===== src/rtl/fpu_sched_if.sv =====
// Exec-stage <-> FPU scheduler signal bundle.
// The slave modport is the scheduler side; the master modport is the pipeline/FPU side.
interface fpu_sched_if;
  logic        issue_valid;
  logic [4:0]  fpu_op;
  logic        flush;
  logic        fpu_done;
  logic [31:0] fpu_result;
  logic        fpu_start;
  logic [4:0]  fpu_op_q;
  logic        stall_e;
  logic        result_valid;
  logic [31:0] result_q;
  logic        busy;
  logic        err;

  modport slave (
    input  issue_valid, fpu_op, flush, fpu_done, fpu_result,
    output fpu_start, fpu_op_q, stall_e, result_valid, result_q, busy, err
  );

  modport master (
    output issue_valid, fpu_op, flush, fpu_done, fpu_result,
    input  fpu_start, fpu_op_q, stall_e, result_valid, result_q, busy, err
  );
endinterface


===== src/rtl/fpu_sched.sv =====
// Multi-cycle FPU issue scheduler: launches ops, stalls the pipeline for fixed or
// variable latency, captures the result and handles flush/timeout/abort.
module fpu_sched #(
  parameter int unsigned LAT_ADD = 2,
  parameter int unsigned LAT_MUL = 2,
  parameter int unsigned TIMEOUT = 63
) (
  input logic         clk,
  input logic         rst,
  fpu_sched_if.slave  bus
);

  typedef enum logic [2:0] {
    IDLE      = 3'd0,
    COUNT     = 3'd1,
    WAIT_DONE = 3'd2,
    DONE      = 3'd3,
    ABORT     = 3'd4
  } state_t;

  localparam logic [7:0] LAT_ADD_C = 8'(LAT_ADD);
  localparam logic [7:0] LAT_MUL_C = 8'(LAT_MUL);
  localparam logic [7:0] TIMEOUT_C = 8'(TIMEOUT);

  state_t      r_state, w_next;
  logic [7:0]  r_cnt, w_cnt_next, w_cnt_inc;
  logic [4:0]  r_op_q;
  logic [31:0] r_result;
  logic        r_err;

  logic [1:0]  w_cls;
  logic        w_accept, w_timeout;
  logic        w_start, w_stall, w_rv;
  logic        w_capture, w_set_err;
  logic [31:0] w_capture_val;

  assign w_cls     = bus.fpu_op[4:3];
  assign w_accept  = (r_state == IDLE) && bus.issue_valid && !bus.flush && (w_cls != 2'b00);
  assign w_timeout = (r_cnt == TIMEOUT_C);
  // Counter saturates instead of wrapping so a stuck unit cannot alias a small count.
  assign w_cnt_inc = (r_cnt == 8'hFF) ? r_cnt : r_cnt + 8'd1;

  always_comb begin
    w_next        = r_state;
    w_cnt_next    = r_cnt;
    w_start       = 1'b0;
    w_stall       = 1'b0;
    w_rv          = 1'b0;
    w_capture     = 1'b0;
    w_capture_val = bus.fpu_result;
    w_set_err     = 1'b0;
    case (r_state)
      IDLE: begin
        if (w_accept) begin
          w_start = 1'b1;
          w_stall = 1'b1;
          if (w_cls == 2'b11) begin
            w_next     = WAIT_DONE;
            w_cnt_next = '0;
          end else begin
            w_next     = COUNT;
            w_cnt_next = (w_cls == 2'b01) ? LAT_ADD_C : LAT_MUL_C;
          end
        end
      end
      COUNT: begin
        if (bus.flush) begin
          w_next = IDLE;
        end else begin
          w_stall    = 1'b1;
          w_cnt_next = (r_cnt != '0) ? r_cnt - 8'd1 : r_cnt;
          if (r_cnt <= 8'd1) begin
            w_capture = 1'b1;
            w_next    = DONE;
          end
        end
      end
      WAIT_DONE: begin
        w_cnt_next = w_cnt_inc;
        if (bus.flush) begin
          w_next = ABORT;
        end else begin
          w_stall = 1'b1;
          // fpu_done takes priority over a coincident timeout.
          if (bus.fpu_done) begin
            w_capture = 1'b1;
            w_next    = DONE;
          end else if (w_timeout) begin
            w_capture     = 1'b1;
            w_capture_val = '0;
            w_set_err     = 1'b1;
            w_next        = DONE;
          end
        end
      end
      DONE: begin
        w_rv   = !bus.flush;
        w_next = IDLE;
      end
      ABORT: begin
        w_cnt_next = w_cnt_inc;
        w_stall    = bus.issue_valid && (w_cls != 2'b00);
        if (bus.fpu_done || w_timeout) w_next = IDLE;
      end
      default: w_next = IDLE;
    endcase
  end

  always_ff @(posedge clk) begin
    if (rst) begin
      r_state  <= IDLE;
      r_cnt    <= '0;
      r_op_q   <= '0;
      r_result <= '0;
      r_err    <= 1'b0;
    end else begin
      r_state <= w_next;
      r_cnt   <= w_cnt_next;
      if (w_start)   r_op_q   <= bus.fpu_op;
      if (w_capture) r_result <= w_capture_val;
      if (w_set_err) r_err    <= 1'b1;
    end
  end

  assign bus.fpu_start    = w_start && !rst;
  assign bus.stall_e      = w_stall && !rst;
  assign bus.result_valid = w_rv && !rst;
  assign bus.fpu_op_q     = r_op_q;
  assign bus.result_q     = r_result;
  assign bus.busy         = (r_state != IDLE);
  assign bus.err          = r_err;

endmodule


===== src/flat_wrapper.sv =====
// flat-port wrapper written by rule: the top's interface ports become plain ports
module fpu_sched_flat 
#(
  parameter int unsigned LAT_ADD = 2,
  parameter int unsigned LAT_MUL = 2,
  parameter int unsigned TIMEOUT = 63
)
  (clk, rst, bus_issue_valid, bus_fpu_op, bus_flush, bus_fpu_done, bus_fpu_result, bus_fpu_start, bus_fpu_op_q, bus_stall_e, bus_result_valid, bus_result_q, bus_busy, bus_err);
  fpu_sched_if bus_i ();
  input logic clk;
  input logic rst;
  input wire logic [$bits(bus_i.issue_valid)-1:0] bus_issue_valid;
  input wire logic [$bits(bus_i.fpu_op)-1:0] bus_fpu_op;
  input wire logic [$bits(bus_i.flush)-1:0] bus_flush;
  input wire logic [$bits(bus_i.fpu_done)-1:0] bus_fpu_done;
  input wire logic [$bits(bus_i.fpu_result)-1:0] bus_fpu_result;
  output wire logic [$bits(bus_i.fpu_start)-1:0] bus_fpu_start;
  output wire logic [$bits(bus_i.fpu_op_q)-1:0] bus_fpu_op_q;
  output wire logic [$bits(bus_i.stall_e)-1:0] bus_stall_e;
  output wire logic [$bits(bus_i.result_valid)-1:0] bus_result_valid;
  output wire logic [$bits(bus_i.result_q)-1:0] bus_result_q;
  output wire logic [$bits(bus_i.busy)-1:0] bus_busy;
  output wire logic [$bits(bus_i.err)-1:0] bus_err;
  assign bus_i.issue_valid = bus_issue_valid;
  assign bus_i.fpu_op = bus_fpu_op;
  assign bus_i.flush = bus_flush;
  assign bus_i.fpu_done = bus_fpu_done;
  assign bus_i.fpu_result = bus_fpu_result;
  assign bus_fpu_start = bus_i.fpu_start;
  assign bus_fpu_op_q = bus_i.fpu_op_q;
  assign bus_stall_e = bus_i.stall_e;
  assign bus_result_valid = bus_i.result_valid;
  assign bus_result_q = bus_i.result_q;
  assign bus_busy = bus_i.busy;
  assign bus_err = bus_i.err;
  fpu_sched #(.LAT_ADD(LAT_ADD), .LAT_MUL(LAT_MUL), .TIMEOUT(TIMEOUT)) u_core (.clk(clk), .rst(rst), .bus(bus_i));
endmodule

===== config.mk =====
export PLATFORM = ihp-sg13g2
export DESIGN_NAME = fpu_sched_flat
export DESIGN_NICKNAME = d
export VERILOG_FILES = /design/src/rtl/fpu_sched_if.sv /design/src/rtl/fpu_sched.sv /design/src/flat_wrapper.sv
export SDC_FILE = /design/constraint.sdc
export NUM_CORES = 1
export LEC_CHECK = 0
export BUFFER_PORTS_ARGS = -buffer_cell sg13g2_buf_4
export CAP_MARGIN = 20
export CORE_ASPECT_RATIO = 1.4
export CORE_MARGIN = 20
export CORE_UTILIZATION = 55
export CTS_CLUSTER_SIZE = 5
export DETAILED_ROUTE_END_ITERATION = 12
export GPL_ROUTABILITY_DRIVEN = 1
export PLACE_DENSITY = 0.83
export SETUP_SLACK_MARGIN = 0.15
export SYNTH_ARGS = -nofsm -noshare
export SYNTH_HDL_FRONTEND = slang
export SYNTH_SLANG_ARGS = --single-unit

===== constraint.sdc =====
create_clock -name clk -period 3 [get_ports clk]
set_input_delay 0.45 -clock clk [delete_from_list [all_inputs] [get_ports clk]]
set_output_delay 0.45 -clock clk [all_outputs]
set_load 0.005 [all_outputs]

==> summary.txt, run 1 <==
Floorplanning
  • I/O pin count: 84
  • N_taps: 0
  • Die ar.: roughly 0.02 mm²
  • Starting density of the core: 57.11%
  • Core Area: 0.009471 mm²
  • Die Span Y: between 150 and 200 µm
  • FP Rows: 30
  • Chip Width: 123.8 µm

Synth
  • Ys Warns: 1
  • Netlist cell types: 31
  • Cell taking the most area after synthesis: dfrbpq_1
  • Top FF cell, synth: dfrbpq_1
  • Mapped Cells: ~330
  • Ranking of synthesized cells by area: dfrbpq_1, mux2_1, nor2b_1
  • Synth top area share: 44.38%
  • Sequential share of the synthesized area: roughly 44%
  • Synthesized area: between 0.005 and 0.006 mm²
  • Mean Syn Cell Area: roughly 16 µm²
  • Register bit total from synthesis: 49

Global route
  • Global route overflow: 0
  • First-pass GRT wire length: 18250 µm
  • Initial antenna violation count: 0
  • Vias in the first global route: 2748
  • Largest net degree at the start of global routing: 9
  • Gr usage total: 8.360%

Detailed routing
  • Drt via density: 5.617
  • DRT Pass-1 Iters: 4
  • Via Count: 2702
  • Wirelength per Cell: 23.96 µm
  • Post-route ant nets: 0
  • Routed wire length: between 10000 and 15000 µm
  • Detailed Route Iter0 Violations: approximately 140
  • Post-route DRC: 0

Clocking
  • H-tree levels: 3
  • Root buffer cell: buf_4
  • Hold-fix buffers, CTS: 0
  • Worst skew pair latency: 0.23 ns
  • Post-CTS setup buffer count: 0
  • Clock buffer depth: 2
  • CTS Sinks: 49
  • CTS tree: built
  • Reg clk slew, reported paths: 0.05 ns
  • Post-CTS sizing: 0
  • Cts bufs inserted: 9

Power
  • P_leak: 197.4 nW
  • Worst VDD drop: 0.001755 V
  • Power Density: 223.1 mW/mm²

Cells and area
  • Most common cell after layout, fill and taps aside: buf_4
  • Most frequent cells in the layout: buf_4, dfrbpq_1, tiehi, nor2b_1
  • Diodes inserted: 0
  • Final net count: 518
  • Share of cells above drive strength 1: 19.96%
  • Final cell count without fillers: 481
  • Synth-to-Final Area Change: 29.72%

STA
  • Setup TNS: 0 ns
  • RSZ-0062 raised after global routing: false
  • Max-fanout violation count: 0
  • Slew @ Worst Pin: 0.3602 ns
  • Fmax: 485.7 MHz
  • Max Slew Vio Count: 0
  • Final setup viols: 0
  • Tcrit/Tclk final: approximately 70%
  • Final Hold Viols: 0
  • Min Tclk post-route: 2.059 ns
  • Worst Skew: ~0.0047 ns
  • Slew headroom: a little under nine tenths

Critical path
  • CP Max Fanout: 8
  • Setup crit start kind: flip-flop
  • Required time worst endpoint: 2.55 ns
  • Critical Path AT: 1.61 ns
  • WS Path Type: reg -> out
  • R2R Setup Slk: 1.08 ns
  • RR Startpoint: u_core.r_cnt[1]
  • Critical path launch point: u_core.r_state[1]
  • Crit end category: output port

Placement
  • Placer Congestion: 0.5406
  • Post-DP HPWL: 9562 µm
  • Dpl cells: 465
  • Number of port buffers: between 80 and 90

Status
  • Status: finished clean

Flow run
  • Max Cap Viol: 0

Worst hold path
  • HP Class: reg -> reg
  • Hold_sp: u_core.r_state[2]
[sequential cells by signal, indices dropped and copies added, names as in the netlist]
name / cells
u_core.bus.err: 1
u_core.bus.fpu_op_q: 5
u_core.r_state: 3
u_core.r_cnt: 8
u_core.bus.result_q: 32
[power by group]
part	switching [mW]	internal [mW]
Clock	0.144	0.118
Sequential	0.0245	0.942
Combinational	0.168	0.170
Total	0.336	1.23
[synth_stat cells, drive strengths merged, types with 2 or more instances]
cell type  count
dfrbpq        49
nor2b         36
and2          33
mux2          33
buf           26
a21oi         21
o21ai         19
nand2b        16
nor2          15
nand2         14
nor3          13
nor4          10
inv            8
a22oi          7
or4            6
a221oi         5
nand3          5
a21o           3
and4           2
or2            2
[worst paths after layout]
path | cells past startpoint | endpoint
min | 1 | u_core.r_state[0]
max | 8 | bus_stall_e
max reg2reg | 7 | u_core.bus.result_q[3]
min reg2reg | 1 | u_core.r_state[0]
[metrics by stage]
| stage | setup WS (ns) | power [mW] | hold slack, ns | util (%) | area, µm² |
|---|---|---|---|---|---|
| after CTS | 0.9364 | 1.569 | 0.2889 | 74.08 | 7016 |
| final | 0.9410 | 1.565 | 0.2886 | 74.08 | 7016 |
| after floorplan | 1.555 | 1.206 | 0.2693 | - | 5757 |
| after detailed placement | 1.100 | 1.313 | 0.2751 | 72.30 | 6848 |
| after global routing | 0.7715 | 1.629 | 0.3133 | 74.08 | 7016 |
| after global placement | 1.156 | 1.304 | 0.2738 | 72.30 | 6848 |
[worst max-delay path, stage by stage (launching register included)]
cell,delay (ns)
dfrbpq_1,0.19
buf_1,0.13
buf_1,0.17
or2_1,0.21
nor2_1,0.29
a21oi_1,0.09
o21ai_1,0.09
nor2b_1,0.12
buf_4,0.10
[routing by layer]
| layer | up-vias | wire, µm | GRT usage (%) | share of wire (%) |
|---|---|---|---|---|
| Metal5 | - | 0 | 0 | 0 |
| Metal4 | 0 | 576 | 0.3975 | 5.0 |
| Metal2 | 1176 | 6523 | 23.88 | 57 |
| Metal3 | 101 | 4427 | 11.13 | 38 |
| Metal1 | 1425 | - | - | - |
[cell type report]
type | count | area [µm²]
flip-flops and latches | 49 | 2400
tie cells | 49 | 355.6
clock inverters | 7 | 38.10
multi-input cells | 244 | 2611
fillers | 443 | 2455
clock buffers | 9 | 130.6
repair buffers | 115 | 1437
inverters | 8 | 43.55
[cell families after synthesis]
family / share of synthesized area (%)
AND/OR/NAND/NOR: 26.67
AO/OA/AOI/OAI: 10.26
flip-flops: 44.38
buffers and inverters: 7.213
multiplexers: 11.07
XOR/XNOR: 0.2684
other: 0.1342
No activity file was read; power rests on OpenSTA's default activity.
==> run 2: changes to the inputs <==
--- a/config.mk
+++ b/config.mk
@@ -9,11 +9,11 @@
 export CAP_MARGIN = 20
 export CORE_ASPECT_RATIO = 1.4
 export CORE_MARGIN = 20
-export CORE_UTILIZATION = 55
+export CORE_UTILIZATION = 49
 export CTS_CLUSTER_SIZE = 5
 export DETAILED_ROUTE_END_ITERATION = 12
 export GPL_ROUTABILITY_DRIVEN = 1
-export PLACE_DENSITY = 0.83
+export PLACE_DENSITY = 0.78
 export SETUP_SLACK_MARGIN = 0.15
 export SYNTH_ARGS = -nofsm -noshare
 export SYNTH_HDL_FRONTEND = slang
==> constraint.sdc (replaced) <==
create_clock -name clk -period 1.66 [get_ports clk]
set_input_delay 0.249 -clock clk [delete_from_list [all_inputs] [get_ports clk]]
set_output_delay 0.249 -clock clk [all_outputs]
set_load 0.005 [all_outputs]
==> summary.txt, run 2 (synthesized netlist as in run 1, its figures left out) <==
Global route
  • Initial antenna violation count: 0 (unchanged)
  • Vias in the first global route: 2692 (-2.0%)
  • Largest net degree at the start of global routing: 9 (unchanged)
  • Global route overflow: 0 (unchanged)
  • First-pass GRT wire length: 17430 µm (-4.5%)
  • Gr usage total: 7.444% (-0.92 points)

Critical path
  • WS Path Type: reg -> out
  • Critical Path AT: 1.20 ns (-0.41 ns)
  • Crit end category: output port
  • Required time worst endpoint: 1.41 ns (-1.14 ns)
  • CP Max Fanout: 8 (unchanged)
  • R2R Setup Slk: 0.25 ns (-0.83 ns)
  • Setup crit start kind: flip-flop

Detailed routing
  • Post-route ant nets: 0 (unchanged)
  • Post-route DRC: 0 (unchanged)
  • Via Count: 2675 (-1.0%)
  • Routed wire length: 11070 µm (-4.0%)
  • Detailed Route Iter0 Violations: 174 (+27%)
  • Drt via density: 5.329 (-5.1%)
  • DRT Pass-1 Iters: 4 (unchanged)
  • Wirelength per Cell: 22.05 µm (-8.0%)

Power
  • Power Density: 396.0 mW/mm² (+77%)
  • P_leak: 258.8 nW (+31%)
  • Total Power: 2.887 mW (+84%)
  • Worst VDD drop: 0.003493 V (+99%)

Cells and area
  • Max reg flops: 32 (unchanged)
  • Diodes inserted: 0 (unchanged)
  • Most common cell after layout, fill and taps aside: buf_4
  • Share of cells above drive strength 1: 23.11% (+3.1 points)
  • # fillers: 547 (+23%)
  • Most frequent cells in the layout: buf_4, tiehi, dfrbpq_1, buf_1, nor2b_1
  • Post-route cell area: 0.007292 mm² (+3.9%)
  • Synth-to-Final Area Change: 34.82%
  • Final net count: 539 (+4.1%)

Floorplanning
  • FP Rows: 32 (+6.7%)
  • Die Span Y: 164.3 µm (+4.4%)
  • I/O pin count: 84 (unchanged)
  • Chip Width: 128.8 µm (+4.0%)
  • Core Area: 0.01068 mm² (+13%)
  • Starting density of the core: 50.63% (-6.5 points)
  • Die ar.: 0.02116 mm² (+8.6%)
  • N_taps: 0 (unchanged)

Clocking
  • Clock buffer depth: 2 (unchanged)
  • CTS tree: built
  • Cts bufs inserted: 9 (unchanged)
  • Worst skew pair latency: 0.23 ns (about the same)
  • CTS Sinks: 49 (unchanged)
  • Reg clk slew, reported paths: 0.05 ns (about the same)
  • Hold-fix buffers, CTS: 0 (unchanged)
  • H-tree levels: 3 (unchanged)
  • Root buffer cell: buf_4

Placement
  • Number of port buffers: 83 (unchanged)
  • Placed Area: 0.007044 mm² (+2.9%)
  • Post-DP HPWL: 9163 µm (-4.2%)
  • Placer Congestion: 0.5434 (+0.52%)

STA
  • Worst Skew: 0.006950 ns (+0.002210 ns)
  • Tcrit/Tclk final: 87.24%
  • Final Hold Viols: 0 (unchanged)
  • Max Slew Vio Count: 0 (unchanged)
  • Slew @ Worst Pin: 0.3079 ns (-0.05233 ns)
  • Setup TNS: 0 ns (unchanged)
  • Final setup viols: 0 (unchanged)
  • Hold Worst Slack: 0.1857 ns (-0.1029 ns)
  • Min Tclk post-route: 1.448 ns
  • Fmax: ~690 MHz
  • RSZ-0062 raised after global routing: true
  • Slew headroom: 87.72% (+2.1 points)
  • Max-fanout violation count: 0 (unchanged)

Status
  • Status: finished clean

Worst hold path
  • HP Class: in -> reg

Flow run
  • Max Cap Viol: 0 (unchanged)
==> run 2: routing by layer <==
layer	track usage, %	wire [µm]	up-vias
Metal5	0	6	-
Metal4	0	386	2
Metal3	10.04	4048	81
Metal2	20.98	6627	1129
Metal1	-	-	1463
==> run 2: area by class of cell <==
type                            instances  area (µm²)  share of cell area, %
Clock buffer                            9       130.6                  1.791
Clock inverter                          7       38.10                 0.5225
Inverter                                8       43.55                 0.5972
Multi-Input combinational cell        244        2633                  36.10
Sequential cell                        49        2402                  32.94
Tie cell                               49       355.6                  4.877
Timing Repair Buffer                  136        1689                  23.17
==> run 2: timing repair <==
item                                    CTS  global route
endpoints found under the setup margin   33            35
pin swaps                                 2             1
gates resized for setup                   5             6
hold endpoints to repair                  0             0
gates cloned                              0             0
setup buffers                             3             2
==> run 2: worst max-delay path, cell delays in order, from the launching register on <==
cell,delay (ns)
dfrbpq_1,0.19
buf_4,0.10
buf_4,0.09
or2_2,0.14
nor2_1,0.08
a21oi_1,0.05
o21ai_1,0.09
nor2b_2,0.13
buf_4,0.10
==> run 2: path summary, 6_finish.rpt <==
path / to / cells past startpoint / startpoint
max: bus_stall_e / 8 / u_core.r_state[1]
min: u_core.bus.fpu_op_q[0] / 3 / bus_fpu_op[0]
max reg2reg: u_core.r_cnt[3] / 7 / u_core.r_cnt[6]
min reg2reg: u_core.bus.err / 2 / u_core.bus.err
==> run 2: power breakdown <==
| group | switching [mW] | total, mW | internal [mW] |
|---|---|---|---|
| registers | 0.0283 | 1.73 | 1.70 |
| clock network | 0.270 | 0.483 | 0.213 |
| logic | 0.324 | 0.675 | 0.351 |
| total | 0.622 | 2.89 | 2.27 |
==> run 2: metrics by stage <==
step	std cells	worst slack [ns]	util, %
2_1_floorplan	376	0.3724	-
3_3_place_gp	481	0.05840	65.93
3_5_place_dp	481	0.04313	65.93
4_1_cts	500	0.1533	67.90
5_1_grt	502	0.09458	68.26
6_report	502	0.2118	68.26
==> run 3: changes to the inputs <==
==> constraint.sdc (replaced) <==
create_clock -name clk -period 1.2 [get_ports clk]
set_input_delay 0.18 -clock clk [delete_from_list [all_inputs] [get_ports clk]]
set_output_delay 0.18 -clock clk [all_outputs]
set_load 0.005 [all_outputs]
==> summary.txt, run 3 (synthesized netlist as in run 1, its figures left out) <==
Status
  • Status: complete, but fails checks
  • Failing checks: setup timing

Placement
  • Number of port buffers: 83 (unchanged)
  • Placer Congestion: 0.5431 (about the same)
  • Dpl cells: 524 (+8.9%)
  • Post-DP HPWL: 10350 µm (+13%)
  • Place WS: -0.1062 ns (-0.1493 ns)
  • Placed Area: 0.007468 mm² (+6.0%)

Clocking
  • H-tree levels: 3 (unchanged)
  • Worst skew pair latency: 0.24 ns (about the same)
  • Hold-fix buffers, CTS: 0 (unchanged)
  • Reg clk slew, reported paths: 0.06 ns (about the same)
  • Root buffer cell: buf_4
  • CTS tree: built
  • Cts bufs inserted: 9 (unchanged)
  • Clock buffer depth: 2 (unchanged)
  • CTS Sinks: 49 (unchanged)

Cells and area
  • # fillers: 427 (-22%)
  • Final net count: 611 (+13%)
  • Final core occ: 78.31% (+10 points)
  • Diodes inserted: 0 (unchanged)
  • Share of cells above drive strength 1: 31.18% (+8.1 points)
  • Max reg flops: 32 (unchanged)
  • Most frequent cells in the layout: buf_4, buf_1, tiehi, dfrbpq_1, nor2b_1
  • Final cell count without fillers: 574 (+14%)
  • Most common cell after layout, fill and taps aside: buf_4
  • Synth-to-Final Area Change: 54.68%
  • Post-route cell area: 0.008366 mm² (+15%)

Global route
  • Initial antenna violation count: 0 (unchanged)
  • Vias in the first global route: 3026 (+12%)
  • Largest net degree at the start of global routing: 9 (unchanged)
  • Gr usage total: 8.770% (+1.3 points)
  • Global route overflow: 0 (unchanged)
  • First-pass GRT wire length: 20330 µm (+17%)

Detailed routing
  • Drt via density: 5.772 (+8.3%)
  • Post-route ant nets: 0 (unchanged)
  • DRT Pass-1 Iters: 4 (unchanged)
  • Routed wire length: 15150 µm (+37%)
  • Wirelength per Cell: 26.39 µm (+20%)
  • Post-route DRC: 0 (unchanged)
  • Detailed Route Iter0 Violations: 222 (+28%)
  • Via Count: 3313 (+24%)

STA
  • Final setup viols: 49 (+49)
  • Tcrit/Tclk final: 115.1%
  • Hold Worst Slack: 0.09757 ns (-0.08813 ns)
  • Slew @ Worst Pin: 0.2063 ns (-0.1015 ns)
  • Setup TNS: -6.709 ns (-6.709 ns)
  • Fmax: 723.9 MHz
  • Max-fanout violation count: 0 (unchanged)
  • Final Hold Viols: 0 (unchanged)
  • RSZ-0062 raised after global routing: true
  • Slew headroom: 91.77% (+4.0 points)
  • Max Slew Vio Count: 0 (unchanged)
  • Worst setup margin: -0.1815 ns (-0.3933 ns)
  • Worst Skew: 0.01460 ns (+0.007650 ns)
  • Min Tclk post-route: 1.382 ns

Power
  • Net switching share of the total power: 23.77% (+2.2 points)
  • Sw power: 1.060 mW (+70%)
  • Logic pwr share: 29.9% (+6.5 points)
  • Power Density: 533.0 mW/mm² (+35%)
  • Reg power frac: 54.2% (-5.7 points)
  • P_leak: 221.0 nW (-15%)
  • Total Power: 4.459 mW (+54%)
  • Cell internal pwr: 3.399 mW (+50%)
  • Clock power share: 15.9% (-0.8 points)
  • Worst VDD drop: 0.01283 V (+270%)

Critical path
  • WS Path Type: reg -> reg
  • R2R cell count: 7 (unchanged)
  • CP Capture Point: u_core.bus.result_q[18]
  • Critical Path AT: 1.50 ns (+0.30 ns)
  • Critical path launch point: u_core.r_state[2]
  • Required time worst endpoint: 1.32 ns (-0.09 ns)
  • Crit end category: flip-flop
  • CP Max Fanout: 7 (-1)
  • Reg2reg end: u_core.bus.result_q[18]
  • R2R Setup Slk: -0.18 ns (-0.43 ns)
  • RR Startpoint: u_core.r_state[2]
  • Critical path cell sequence: buf_1, nor2b_1, nand3_1, o21ai_1, buf_8, buf_16, mux2_1
  • Slowest stage cell, crit path: dfrbpq_2
  • Setup crit start kind: flip-flop
  • Max incr delay on CP: 0.24 ns (+0.05 ns)

Worst hold path
  • HP Class: in -> reg

Floorplanning
  • I/O pin count: 84 (unchanged)
  • Starting density of the core: 50.63% (unchanged)
  • Die ar.: 0.02116 mm² (unchanged)
  • N_taps: 0 (unchanged)
  • Chip Width: 128.8 µm (unchanged)
  • Core Area: 0.01068 mm² (unchanged)
  • FP Rows: 32 (unchanged)
  • Die Span Y: 164.3 µm (unchanged)

Flow run
  • Max Cap Viol: 0 (unchanged)
[run 3: area by class of cell]
class	count	area [µm²]	share of cell area (%)
clock inverters	7	38.10	0.4554
clock buffers	9	130.6	1.561
flip-flops and latches	49	2415	28.87
tie cells	49	355.6	4.251
multi-input cells	244	2812	33.62
repair buffers	208	2564	30.64
inverters	8	50.80	0.6072
[run 3: worst min-delay path by stage]
stage	start	end	slack, ns	cells past startpoint
detailed placement	u_core.bus.err	u_core.bus.err	0.30	2
global placement	u_core.bus.err	u_core.bus.err	0.29	2
CTS	bus_fpu_op[0]	u_core.bus.fpu_op_q[0]	0.1	3
global route	bus_fpu_op[0]	u_core.bus.fpu_op_q[0]	0.07	3
finish	bus_fpu_op[0]	u_core.bus.fpu_op_q[0]	0.1	3
floorplan	u_core.bus.err	u_core.bus.err	0.27	2
[run 3: power groups by stage]
stage	combinational [mW]	clock, mW	sequential, mW
2_1_floorplan	0.606	0	2.43
6_report	1.33	0.708	2.42
4_1_cts	1.15	0.693	2.42
5_1_grt	1.42	0.791	2.42
3_3_place_gp	1.02	0	2.44
3_5_place_dp	1.04	0	2.44
[run 3: what timing repair did]
item / 4_1_cts / 5_1_grt
pin swaps: 14 / 15
setup endpoints to repair: 50 / 53
setup buffers: 18 / 16
resized for setup: 35 / 35
[run 3: worst max-delay path, delay by kind of cell, from the launching register on]
| family | cells | cell delay [ns] |
|---|---|---|
| simple gates | 2 | 0.27 |
| buf+inv | 3 | 0.35 |
| mux | 1 | 0.17 |
| flops | 1 | 0.24 |
| compound gates | 1 | 0.22 |
[run 3: layer usage]
| metal | vias up | track usage, % | wire length (µm) |
|---|---|---|---|
| Metal1 | 1616 | - | - |
| Metal2 | 1524 | 25.04 | 8734 |
| Metal3 | 171 | 11.07 | 5206 |
| Metal4 | 2 | 0.6439 | 1200 |
| Metal5 | - | 0 | 3 |
